`src/rtl/bp_pkg.sv`:
```
// Shared types and helpers for the branch predictor: counter reset value and
// saturating increment/decrement on a width-agnostic counter container.
package bp_pkg;

    localparam int CTR_W_MAX = 8;

    typedef logic [CTR_W_MAX-1:0] ctr_wide_t;

    function automatic ctr_wide_t ctr_weak_nt(input int bits);
        return ctr_wide_t'((1 << (bits - 1)) - 1);
    endfunction

    function automatic ctr_wide_t sat_inc(input ctr_wide_t v, input int bits);
        ctr_wide_t max_v;
        max_v = ctr_wide_t'((1 << bits) - 1);
        return (v == max_v) ? v : v + ctr_wide_t'(1);
    endfunction

    function automatic ctr_wide_t sat_dec(input ctr_wide_t v);
        return (v == '0) ? v : v - ctr_wide_t'(1);
    endfunction

endpackage

```
`src/rtl/branch_predictor_if.sv`:
```
// Fetch lookup, branch resolution and statistics signals between the core and the predictor.
interface branch_predictor_if #(
    parameter int XLEN    = 64,
    parameter int PHT_IDX = 6
) ();
    logic               fetch_valid;
    logic [XLEN-1:0]    fetch_pc;
    logic               pred_hit;
    logic               pred_taken;
    logic [XLEN-1:0]    pred_target;
    logic [PHT_IDX-1:0] pred_ghr;
    logic               upd_valid;
    logic [XLEN-1:0]    upd_pc;
    logic [XLEN-1:0]    upd_target;
    logic               upd_taken;
    logic               upd_pred_taken;
    logic [PHT_IDX-1:0] upd_ghr;
    logic               mispredict;
    logic [XLEN-1:0]    redirect_pc;
    logic [31:0]        stat_branches;
    logic [31:0]        stat_mispredicts;

    modport master (
        output fetch_valid, fetch_pc, upd_valid, upd_pc, upd_target, upd_taken,
               upd_pred_taken, upd_ghr,
        input  pred_hit, pred_taken, pred_target, pred_ghr, mispredict, redirect_pc,
               stat_branches, stat_mispredicts
    );

    modport slave (
        input  fetch_valid, fetch_pc, upd_valid, upd_pc, upd_target, upd_taken,
               upd_pred_taken, upd_ghr,
        output pred_hit, pred_taken, pred_target, pred_ghr, mispredict, redirect_pc,
               stat_branches, stat_mispredicts
    );
endinterface

```
`src/rtl/sat_counter_table.sv`:
```
// Pattern history table: saturating counters with a combinational read port and a
// registered read-modify-write update port.
module sat_counter_table
    import bp_pkg::*;
#(
    parameter int IDX      = 6,
    parameter int CTR_BITS = 2
) (
    input  logic                clk,
    input  logic                rst_n,
    input  logic [IDX-1:0]      rd_idx,
    output logic [CTR_BITS-1:0] rd_ctr,
    input  logic                wr_en,
    input  logic [IDX-1:0]      wr_idx,
    input  logic                wr_taken
);
    localparam int N = 1 << IDX;
    localparam logic [CTR_BITS-1:0] CTR_RST = CTR_BITS'(ctr_weak_nt(CTR_BITS));

    logic [CTR_BITS-1:0] ctr_q [N];
    logic [CTR_BITS-1:0] ctr_d [N];
    logic [CTR_BITS-1:0] wr_old;

    assign rd_ctr = ctr_q[rd_idx];
    assign wr_old = ctr_q[wr_idx];

    always_comb begin
        ctr_d = ctr_q;
        if (wr_en) begin
            ctr_d[wr_idx] = wr_taken ? CTR_BITS'(sat_inc(ctr_wide_t'(wr_old), CTR_BITS))
                                     : CTR_BITS'(sat_dec(ctr_wide_t'(wr_old)));
        end
    end

    always_ff @(posedge clk or negedge rst_n) begin
        if (!rst_n) begin
            for (int i = 0; i < N; i++) ctr_q[i] <= CTR_RST;
        end else begin
            ctr_q <= ctr_d;
        end
    end
endmodule

```
`src/rtl/branch_predictor.sv`:
```
// Dynamic branch predictor: direct-mapped BTB plus bimodal/gshare PHT, speculative
// global history with mispredict restore, and saturating event statistics.
module branch_predictor
    import bp_pkg::*;
#(
    parameter int XLEN     = 64,
    parameter int BTB_IDX  = 4,
    parameter int TAG_BITS = 12,
    parameter int PHT_IDX  = 6,
    parameter int CTR_BITS = 2,
    parameter int GSHARE   = 0
) (
    input  logic              clk,
    input  logic              reset,
    branch_predictor_if.slave bp
);
    localparam int BTB_N  = 1 << BTB_IDX;
    localparam int TAG_LO = BTB_IDX;
    localparam int TAG_HI = BTB_IDX + TAG_BITS - 1;

    typedef struct packed {
        logic                valid;
        logic [TAG_BITS-1:0] tag;
        logic [XLEN-1:0]     target;
    } btb_entry_t;

    btb_entry_t          btb_q [BTB_N];
    btb_entry_t          btb_d [BTB_N];
    logic [PHT_IDX-1:0]  ghr_q, ghr_d;
    logic [31:0]         stat_branches_q, stat_branches_d;
    logic [31:0]         stat_mispredicts_q, stat_mispredicts_d;

    btb_entry_t          f_ent, u_ent;
    logic                f_hit, u_hit, f_taken, mispredict;
    logic [XLEN-1:0]     u_target;
    logic [PHT_IDX-1:0]  f_pht_idx, u_pht_idx;
    logic [CTR_BITS-1:0] f_ctr;
    logic                unused_pc_hi;

    assign f_ent    = btb_q[bp.fetch_pc[BTB_IDX-1:0]];
    assign f_hit    = f_ent.valid && (f_ent.tag == bp.fetch_pc[TAG_HI:TAG_LO]);
    assign u_ent    = btb_q[bp.upd_pc[BTB_IDX-1:0]];
    assign u_hit    = u_ent.valid && (u_ent.tag == bp.upd_pc[TAG_HI:TAG_LO]);
    assign u_target = u_hit ? u_ent.target : '0;
    assign unused_pc_hi = ^bp.fetch_pc[XLEN-1:TAG_HI+1];

    // Fetch indexes with the live speculative history, updates with the snapshot
    // carried down the pipe, so both touch the same counter for a given branch.
    assign f_pht_idx = (GSHARE != 0) ? (bp.fetch_pc[PHT_IDX-1:0] ^ ghr_q)
                                     : bp.fetch_pc[PHT_IDX-1:0];
    assign u_pht_idx = (GSHARE != 0) ? (bp.upd_pc[PHT_IDX-1:0] ^ bp.upd_ghr)
                                     : bp.upd_pc[PHT_IDX-1:0];

    sat_counter_table #(
        .IDX      (PHT_IDX),
        .CTR_BITS (CTR_BITS)
    ) u_pht (
        .clk      (clk),
        .rst_n    (reset),
        .rd_idx   (f_pht_idx),
        .rd_ctr   (f_ctr),
        .wr_en    (bp.upd_valid),
        .wr_idx   (u_pht_idx),
        .wr_taken (bp.upd_taken)
    );

    assign f_taken        = f_hit && f_ctr[CTR_BITS-1];
    assign bp.pred_hit    = f_hit;
    assign bp.pred_taken  = f_taken;
    assign bp.pred_target = f_hit ? f_ent.target : '0;
    assign bp.pred_ghr    = ghr_q;

    assign mispredict = bp.upd_valid &&
                        ((bp.upd_taken != bp.upd_pred_taken) ||
                         (bp.upd_taken && bp.upd_pred_taken && (bp.upd_target != u_target)));
    assign bp.mispredict  = mispredict;
    assign bp.redirect_pc = !bp.upd_valid ? '0 :
                            bp.upd_taken  ? bp.upd_target : bp.upd_pc + XLEN'(1);
    assign bp.stat_branches    = stat_branches_q;
    assign bp.stat_mispredicts = stat_mispredicts_q;

    always_comb begin
        btb_d              = btb_q;
        ghr_d              = ghr_q;
        stat_branches_d    = stat_branches_q;
        stat_mispredicts_d = stat_mispredicts_q;
        if (bp.upd_valid && bp.upd_taken) begin
            btb_d[bp.upd_pc[BTB_IDX-1:0]] = '{valid: 1'b1,
                                               tag: bp.upd_pc[TAG_HI:TAG_LO],
                                               target: bp.upd_target};
        end
        // A mispredict restore wins over a same-cycle speculative shift.
        if (GSHARE != 0) begin
            if (mispredict) begin
                ghr_d = {bp.upd_ghr[PHT_IDX-2:0], bp.upd_taken};
            end else if (bp.fetch_valid && f_hit) begin
                ghr_d = {ghr_q[PHT_IDX-2:0], f_taken};
            end
        end
        if (bp.upd_valid && (stat_branches_q != '1)) begin
            stat_branches_d = stat_branches_q + 32'd1;
        end
        if (mispredict && (stat_mispredicts_q != '1)) begin
            stat_mispredicts_d = stat_mispredicts_q + 32'd1;
        end
    end

    always_ff @(posedge clk or negedge reset) begin
        if (!reset) begin
            for (int i = 0; i < BTB_N; i++) btb_q[i] <= '0;
            ghr_q              <= '0;
            stat_branches_q    <= '0;
            stat_mispredicts_q <= '0;
        end else begin
            btb_q              <= btb_d;
            ghr_q              <= ghr_d;
            stat_branches_q    <= stat_branches_d;
            stat_mispredicts_q <= stat_mispredicts_d;
        end
    end
endmodule

```
`src/flat_wrapper.sv`:
```
// flat-port wrapper written by rule: the top's interface ports become plain ports
module branch_predictor_flat import bp_pkg::*;
#(
    parameter int XLEN     = 64,
    parameter int BTB_IDX  = 4,
    parameter int TAG_BITS = 12,
    parameter int PHT_IDX  = 6,
    parameter int CTR_BITS = 2,
    parameter int GSHARE   = 0
)
  (clk, reset, bp_fetch_valid, bp_fetch_pc, bp_upd_valid, bp_upd_pc, bp_upd_target, bp_upd_taken, bp_upd_pred_taken, bp_upd_ghr, bp_pred_hit, bp_pred_taken, bp_pred_target, bp_pred_ghr, bp_mispredict, bp_redirect_pc, bp_stat_branches, bp_stat_mispredicts);
  branch_predictor_if #(.XLEN(XLEN), .PHT_IDX(PHT_IDX)) bp_i ();
  input  logic clk;
  input  logic reset;
  input wire logic [$bits(bp_i.fetch_valid)-1:0] bp_fetch_valid;
  input wire logic [$bits(bp_i.fetch_pc)-1:0] bp_fetch_pc;
  input wire logic [$bits(bp_i.upd_valid)-1:0] bp_upd_valid;
  input wire logic [$bits(bp_i.upd_pc)-1:0] bp_upd_pc;
  input wire logic [$bits(bp_i.upd_target)-1:0] bp_upd_target;
  input wire logic [$bits(bp_i.upd_taken)-1:0] bp_upd_taken;
  input wire logic [$bits(bp_i.upd_pred_taken)-1:0] bp_upd_pred_taken;
  input wire logic [$bits(bp_i.upd_ghr)-1:0] bp_upd_ghr;
  output wire logic [$bits(bp_i.pred_hit)-1:0] bp_pred_hit;
  output wire logic [$bits(bp_i.pred_taken)-1:0] bp_pred_taken;
  output wire logic [$bits(bp_i.pred_target)-1:0] bp_pred_target;
  output wire logic [$bits(bp_i.pred_ghr)-1:0] bp_pred_ghr;
  output wire logic [$bits(bp_i.mispredict)-1:0] bp_mispredict;
  output wire logic [$bits(bp_i.redirect_pc)-1:0] bp_redirect_pc;
  output wire logic [$bits(bp_i.stat_branches)-1:0] bp_stat_branches;
  output wire logic [$bits(bp_i.stat_mispredicts)-1:0] bp_stat_mispredicts;
  assign bp_i.fetch_valid = bp_fetch_valid;
  assign bp_i.fetch_pc = bp_fetch_pc;
  assign bp_i.upd_valid = bp_upd_valid;
  assign bp_i.upd_pc = bp_upd_pc;
  assign bp_i.upd_target = bp_upd_target;
  assign bp_i.upd_taken = bp_upd_taken;
  assign bp_i.upd_pred_taken = bp_upd_pred_taken;
  assign bp_i.upd_ghr = bp_upd_ghr;
  assign bp_pred_hit = bp_i.pred_hit;
  assign bp_pred_taken = bp_i.pred_taken;
  assign bp_pred_target = bp_i.pred_target;
  assign bp_pred_ghr = bp_i.pred_ghr;
  assign bp_mispredict = bp_i.mispredict;
  assign bp_redirect_pc = bp_i.redirect_pc;
  assign bp_stat_branches = bp_i.stat_branches;
  assign bp_stat_mispredicts = bp_i.stat_mispredicts;
  branch_predictor #(.XLEN(XLEN), .BTB_IDX(BTB_IDX), .TAG_BITS(TAG_BITS), .PHT_IDX(PHT_IDX), .CTR_BITS(CTR_BITS), .GSHARE(GSHARE)) u_core (.clk(clk), .reset(reset), .bp(bp_i));
endmodule
```
`config.mk`:
```
export PLATFORM = ihp-sg13g2
export DESIGN_NAME = branch_predictor_flat
export DESIGN_NICKNAME = d
export VERILOG_FILES = /design/src/rtl/bp_pkg.sv /design/src/rtl/branch_predictor_if.sv /design/src/rtl/sat_counter_table.sv /design/src/rtl/branch_predictor.sv /design/src/flat_wrapper.sv
export SDC_FILE = /design/constraint.sdc
export NUM_CORES = 2
export LEC_CHECK = 0
export ABC_CLOCK_PERIOD_IN_PS = 6500
export BUFFER_PORTS_ARGS = -buffer_cell sg13g2_buf_2
export CAP_MARGIN = 20
export CORE_MARGIN = 20
export CORE_UTILIZATION = 40
export DETAILED_ROUTE_END_ITERATION = 7
export GPL_ROUTABILITY_DRIVEN = 0
export PLACE_DENSITY_LB_ADDON = 0.08
export SLEW_MARGIN = 20
export SYNTH_ARGS = -nofsm -noshare
export SYNTH_HDL_FRONTEND = slang
export SYNTH_SLANG_ARGS = --single-unit
```
`constraint.sdc`:
```
create_clock -name clk -period 6.5 [get_ports clk]
set_input_delay 1.3 -clock clk [delete_from_list [all_inputs] [get_ports clk]]
set_output_delay 1.3 -clock clk [all_outputs]
set_load 0.005 [all_outputs]
```
==> metrics.yaml <==
synth:
  yosysSeqAreaShare_pct: 48.17
  ys_types: 34
  ys_warn_count: 1
  syn_area_um2: 144800
  synthCells: 5749
  postSynthAreaPerCell_um2: 25.19
  synth-seq-cells: 1424
critical_path:
  cpMostUsedCell: "buf_2"
  critPathRequiredTime_ps: 5200
  cp_slowest_cell: "buf_1"
  critPathLaunchType: "input pin"
  reg2reg_to: "u_core.bp.stat_mispredicts[6]"
  crit_chain: "buf_2 -> buf_8 -> buf_2 -> buf_2 -> buf_2 -> buf_1 -> mux4_1 -> nand2_1 -> nand3_1 -> o21ai_1 -> a22oi_1 -> nand4_1 -> nor4_1 -> mux2_1 -> nand3_1 -> or4_1 -> nor4_2 -> buf_4 -> nor2_1 -> buf_2"
  crit_path_start: "bp_upd_pc[0]"
  crit_arrival_ps: 4970
  crit_end: "bp_mispredict"
  cp_max_fo: 8
  endpoint_kind: "primary output"
  r2r_cells: 20
  regToRegStartpoint: "u_core.btb_q[768]"
  criticalPathCategory: "input pin to primary output"
  max_stage_delay_ps: 380
  r2r_slack_ps: 2520
placed_design:
  hpwl_um: 301700
  portBuffers: 343
  placed_area_um2: 149300
drt:
  dr_wl_metal4_um: 8035
  route.detailed.drc: 0
  first_pass_iters: 4
  drtIter0Drc: 2790
  wl_metal2_um: 192700
  wire_per_inst_um: 58.57
  viasPerCell: 7.771
  vias: 51800
  dr_wl_metal3_um: 189500
  drt_wl_total_um: 390400
  ant_nets: 0
flow_run:
  maxCapViolations: 0
power_and_ir_drop:
  ir_worst_vdd_uv: 4340
  p_leak_nw: 13640
  finalPower_mw: 26.87
  p_per_area_nw_per_um2: 167.6
floorplanning:
  die_w_um: 641.7
  taps: 0
  die_y_um: 641.7
  initial_core_util_pct: 40.32
  fp.coreArea_um2: 359200
  die_area_um2: 411800
  ios: 405
  num_rows: 158
clocking:
  cts_max_level: 5
  clock_path_buffers: 4
  path_clk_slew_ps: 20
  cts_made_buffers: 227
  cts_hold_buf: 0
  cts_tree: "done"
  root_buffer: "buf_16"
  clk_latency_ps: 460
  clock_sink_count: 1424
sta:
  hold_violations: 0
  fin_crit_sh_pct: 96.42
  slew_headroom_pct: 55.74
  drv_slew: 0
  drv_fanout: 1
  worstMarginPinSlew_ps: 1110
  fin_skew_ps: 18.13
  max_freq_mhz: 159.6
  setup_viol: 0
  period_minus_slack_ps: 6267
finish:
  syn_to_final_growth_pct: 10.74
  final_cell_mix: "mux2_1, dfrbpq_1, buf_1"
  final_layout_size_suffix_gt1_share_pct: 10.56
  final_common_cell: "mux2_1"
  nNetsFinal: 6857
  nFillCells: 19790
  design_area_um2: 160400
min_path:
  holdCritStartpoint: "u_core.bp.stat_branches[14]"
  hp-class: "flop to flop"
global_routing:
  grt_pass1_wl_um: 539800
  grt_pass1_vias: 56140
  grt_usage_pct: 11.84
  grt_overflow: 0
  grt_max_degree: 17
  antenna_found_initial: 15
outcome:
  violations: "max-fanout violations"
  outcome: "complete, but fails checks"
-- synthesized netlist by cell type --
master	instances	share of area (%)
nor2b_1	90	0.56
buf_2	150	0.94
nor3_1	35	0.22
buf_8	22	0.36
mux2_1	1528	19
inv_1	79	0.30
and3_1	21	0.18
nand2_1	140	0.70
buf_16	1	0.031
a21o_1	9	0.079
and4_1	22	0.22
or2_1	44	0.28
tielo	1	0.0050
buf_1	466	2.3
or4_1	7	0.070
nand2b_1	41	0.26
nor3_2	1	0.011
a21oi_1	109	0.68
and2_1	39	0.24
buf_4	96	0.96
nor4_1	26	0.20
or3_1	3	0.026
dfrbpq_1	1424	48
xor2_1	77	0.77
nand3b_1	6	0.053
xnor2_1	81	0.81
a221oi_1	10	0.10
nor4_2	2	0.030
o21ai_1	99	0.62
nand3_1	92	0.58
a22oi_1	56	0.42
mux4_1	735	19
nor2_1	191	0.96
nand4_1	46	0.35
-- final cells by class --
type                    instances  area, µm²  area share (%)
clock buffers                 241      10930           6.817
repair buffers               1405      11230           7.001
tie cells                       6      43.55         0.02715
multi-input cells            3510      67960           42.38
diodes                          1      5.443        0.003394
inverters                      79      435.5          0.2715
flip-flops and latches       1424      69760           43.50
-- report_power, final --
group	switching, mW	internal [mW]	total [mW]
sequential	0.860	14.1	14.9
clock	2.83	5.39	8.24
combinational	1.53	2.18	3.72
-- kinds of logic (layout without fill, tap and decap cells) --
logic type,count (synthesis),in the layout,share of synthesized area (%)
compound gates,283,283,1.902
xor+xnor,158,158,1.584
flops,1424,1424,48.17
buf+inv,814,1725,4.924
mux,2263,2263,38.48
simple gates,806,806,4.931
other cells,1,7,0.005012
-- routing by layer --
metal / vias up / share of wire (%) / track usage [%]
Metal3: 865 / 49 / 20.94
Metal1: 25140 / - / -
Metal5: - / 0.032 / 0
Metal2: 25780 / 49 / 26.61
Metal4: 19 / 2.1 / 0.2669
-- flip-flops by register name, summed over array words and instances (netlist names) --
register                    cells
u_core.btb_q                 1232
u_core.u_pht.ctr_q            128
u_core.bp.stat_branches        32
u_core.bp.stat_mispredicts     32
-- metrics by stage --
stage                     util [%]  std cells  TNS (ps)  hold WS, ps  worst slack, ps
final                        44.65       6666         0        287.5            232.8
after global routing         44.64       6665    -4.321        306.0           -4.321
after CTS                    44.61       6661         0        291.6            5.398
after detailed placement     41.55       6418     -5712        283.8           -553.0
after global placement       41.55       6418     -3990        280.1           -487.5
after floorplan                  -       5754         0        272.1             1545
-- what timing repair did --
action,CTS,global route
pin swaps,4,5
setup endpoints to repair,24,16
setup buffers,2,4
resized for setup,7,27
-- worst max-delay path: cells and delay by family --
family	cells	cell delay [ps]
AOI/OAI and AO/OA	2	150
and+or+nand+nor	8	1340
muxes	2	510
buffers and inverters	8	1630
-- worst min path at each step --
stage / end / slack (ps) / cells after the start
2_1_floorplan: u_core.bp.stat_mispredicts[3] / 270 / 1
3_3_place_gp: u_core.bp.stat_mispredicts[22] / 280 / 1
3_5_place_dp: u_core.bp.stat_branches[14] / 280 / 1
4_1_cts: u_core.bp.stat_branches[14] / 290 / 1
5_1_grt: u_core.bp.stat_mispredicts[22] / 310 / 1
6_report: u_core.bp.stat_branches[14] / 290 / 1
No activity file was read; power rests on OpenSTA's default activity.
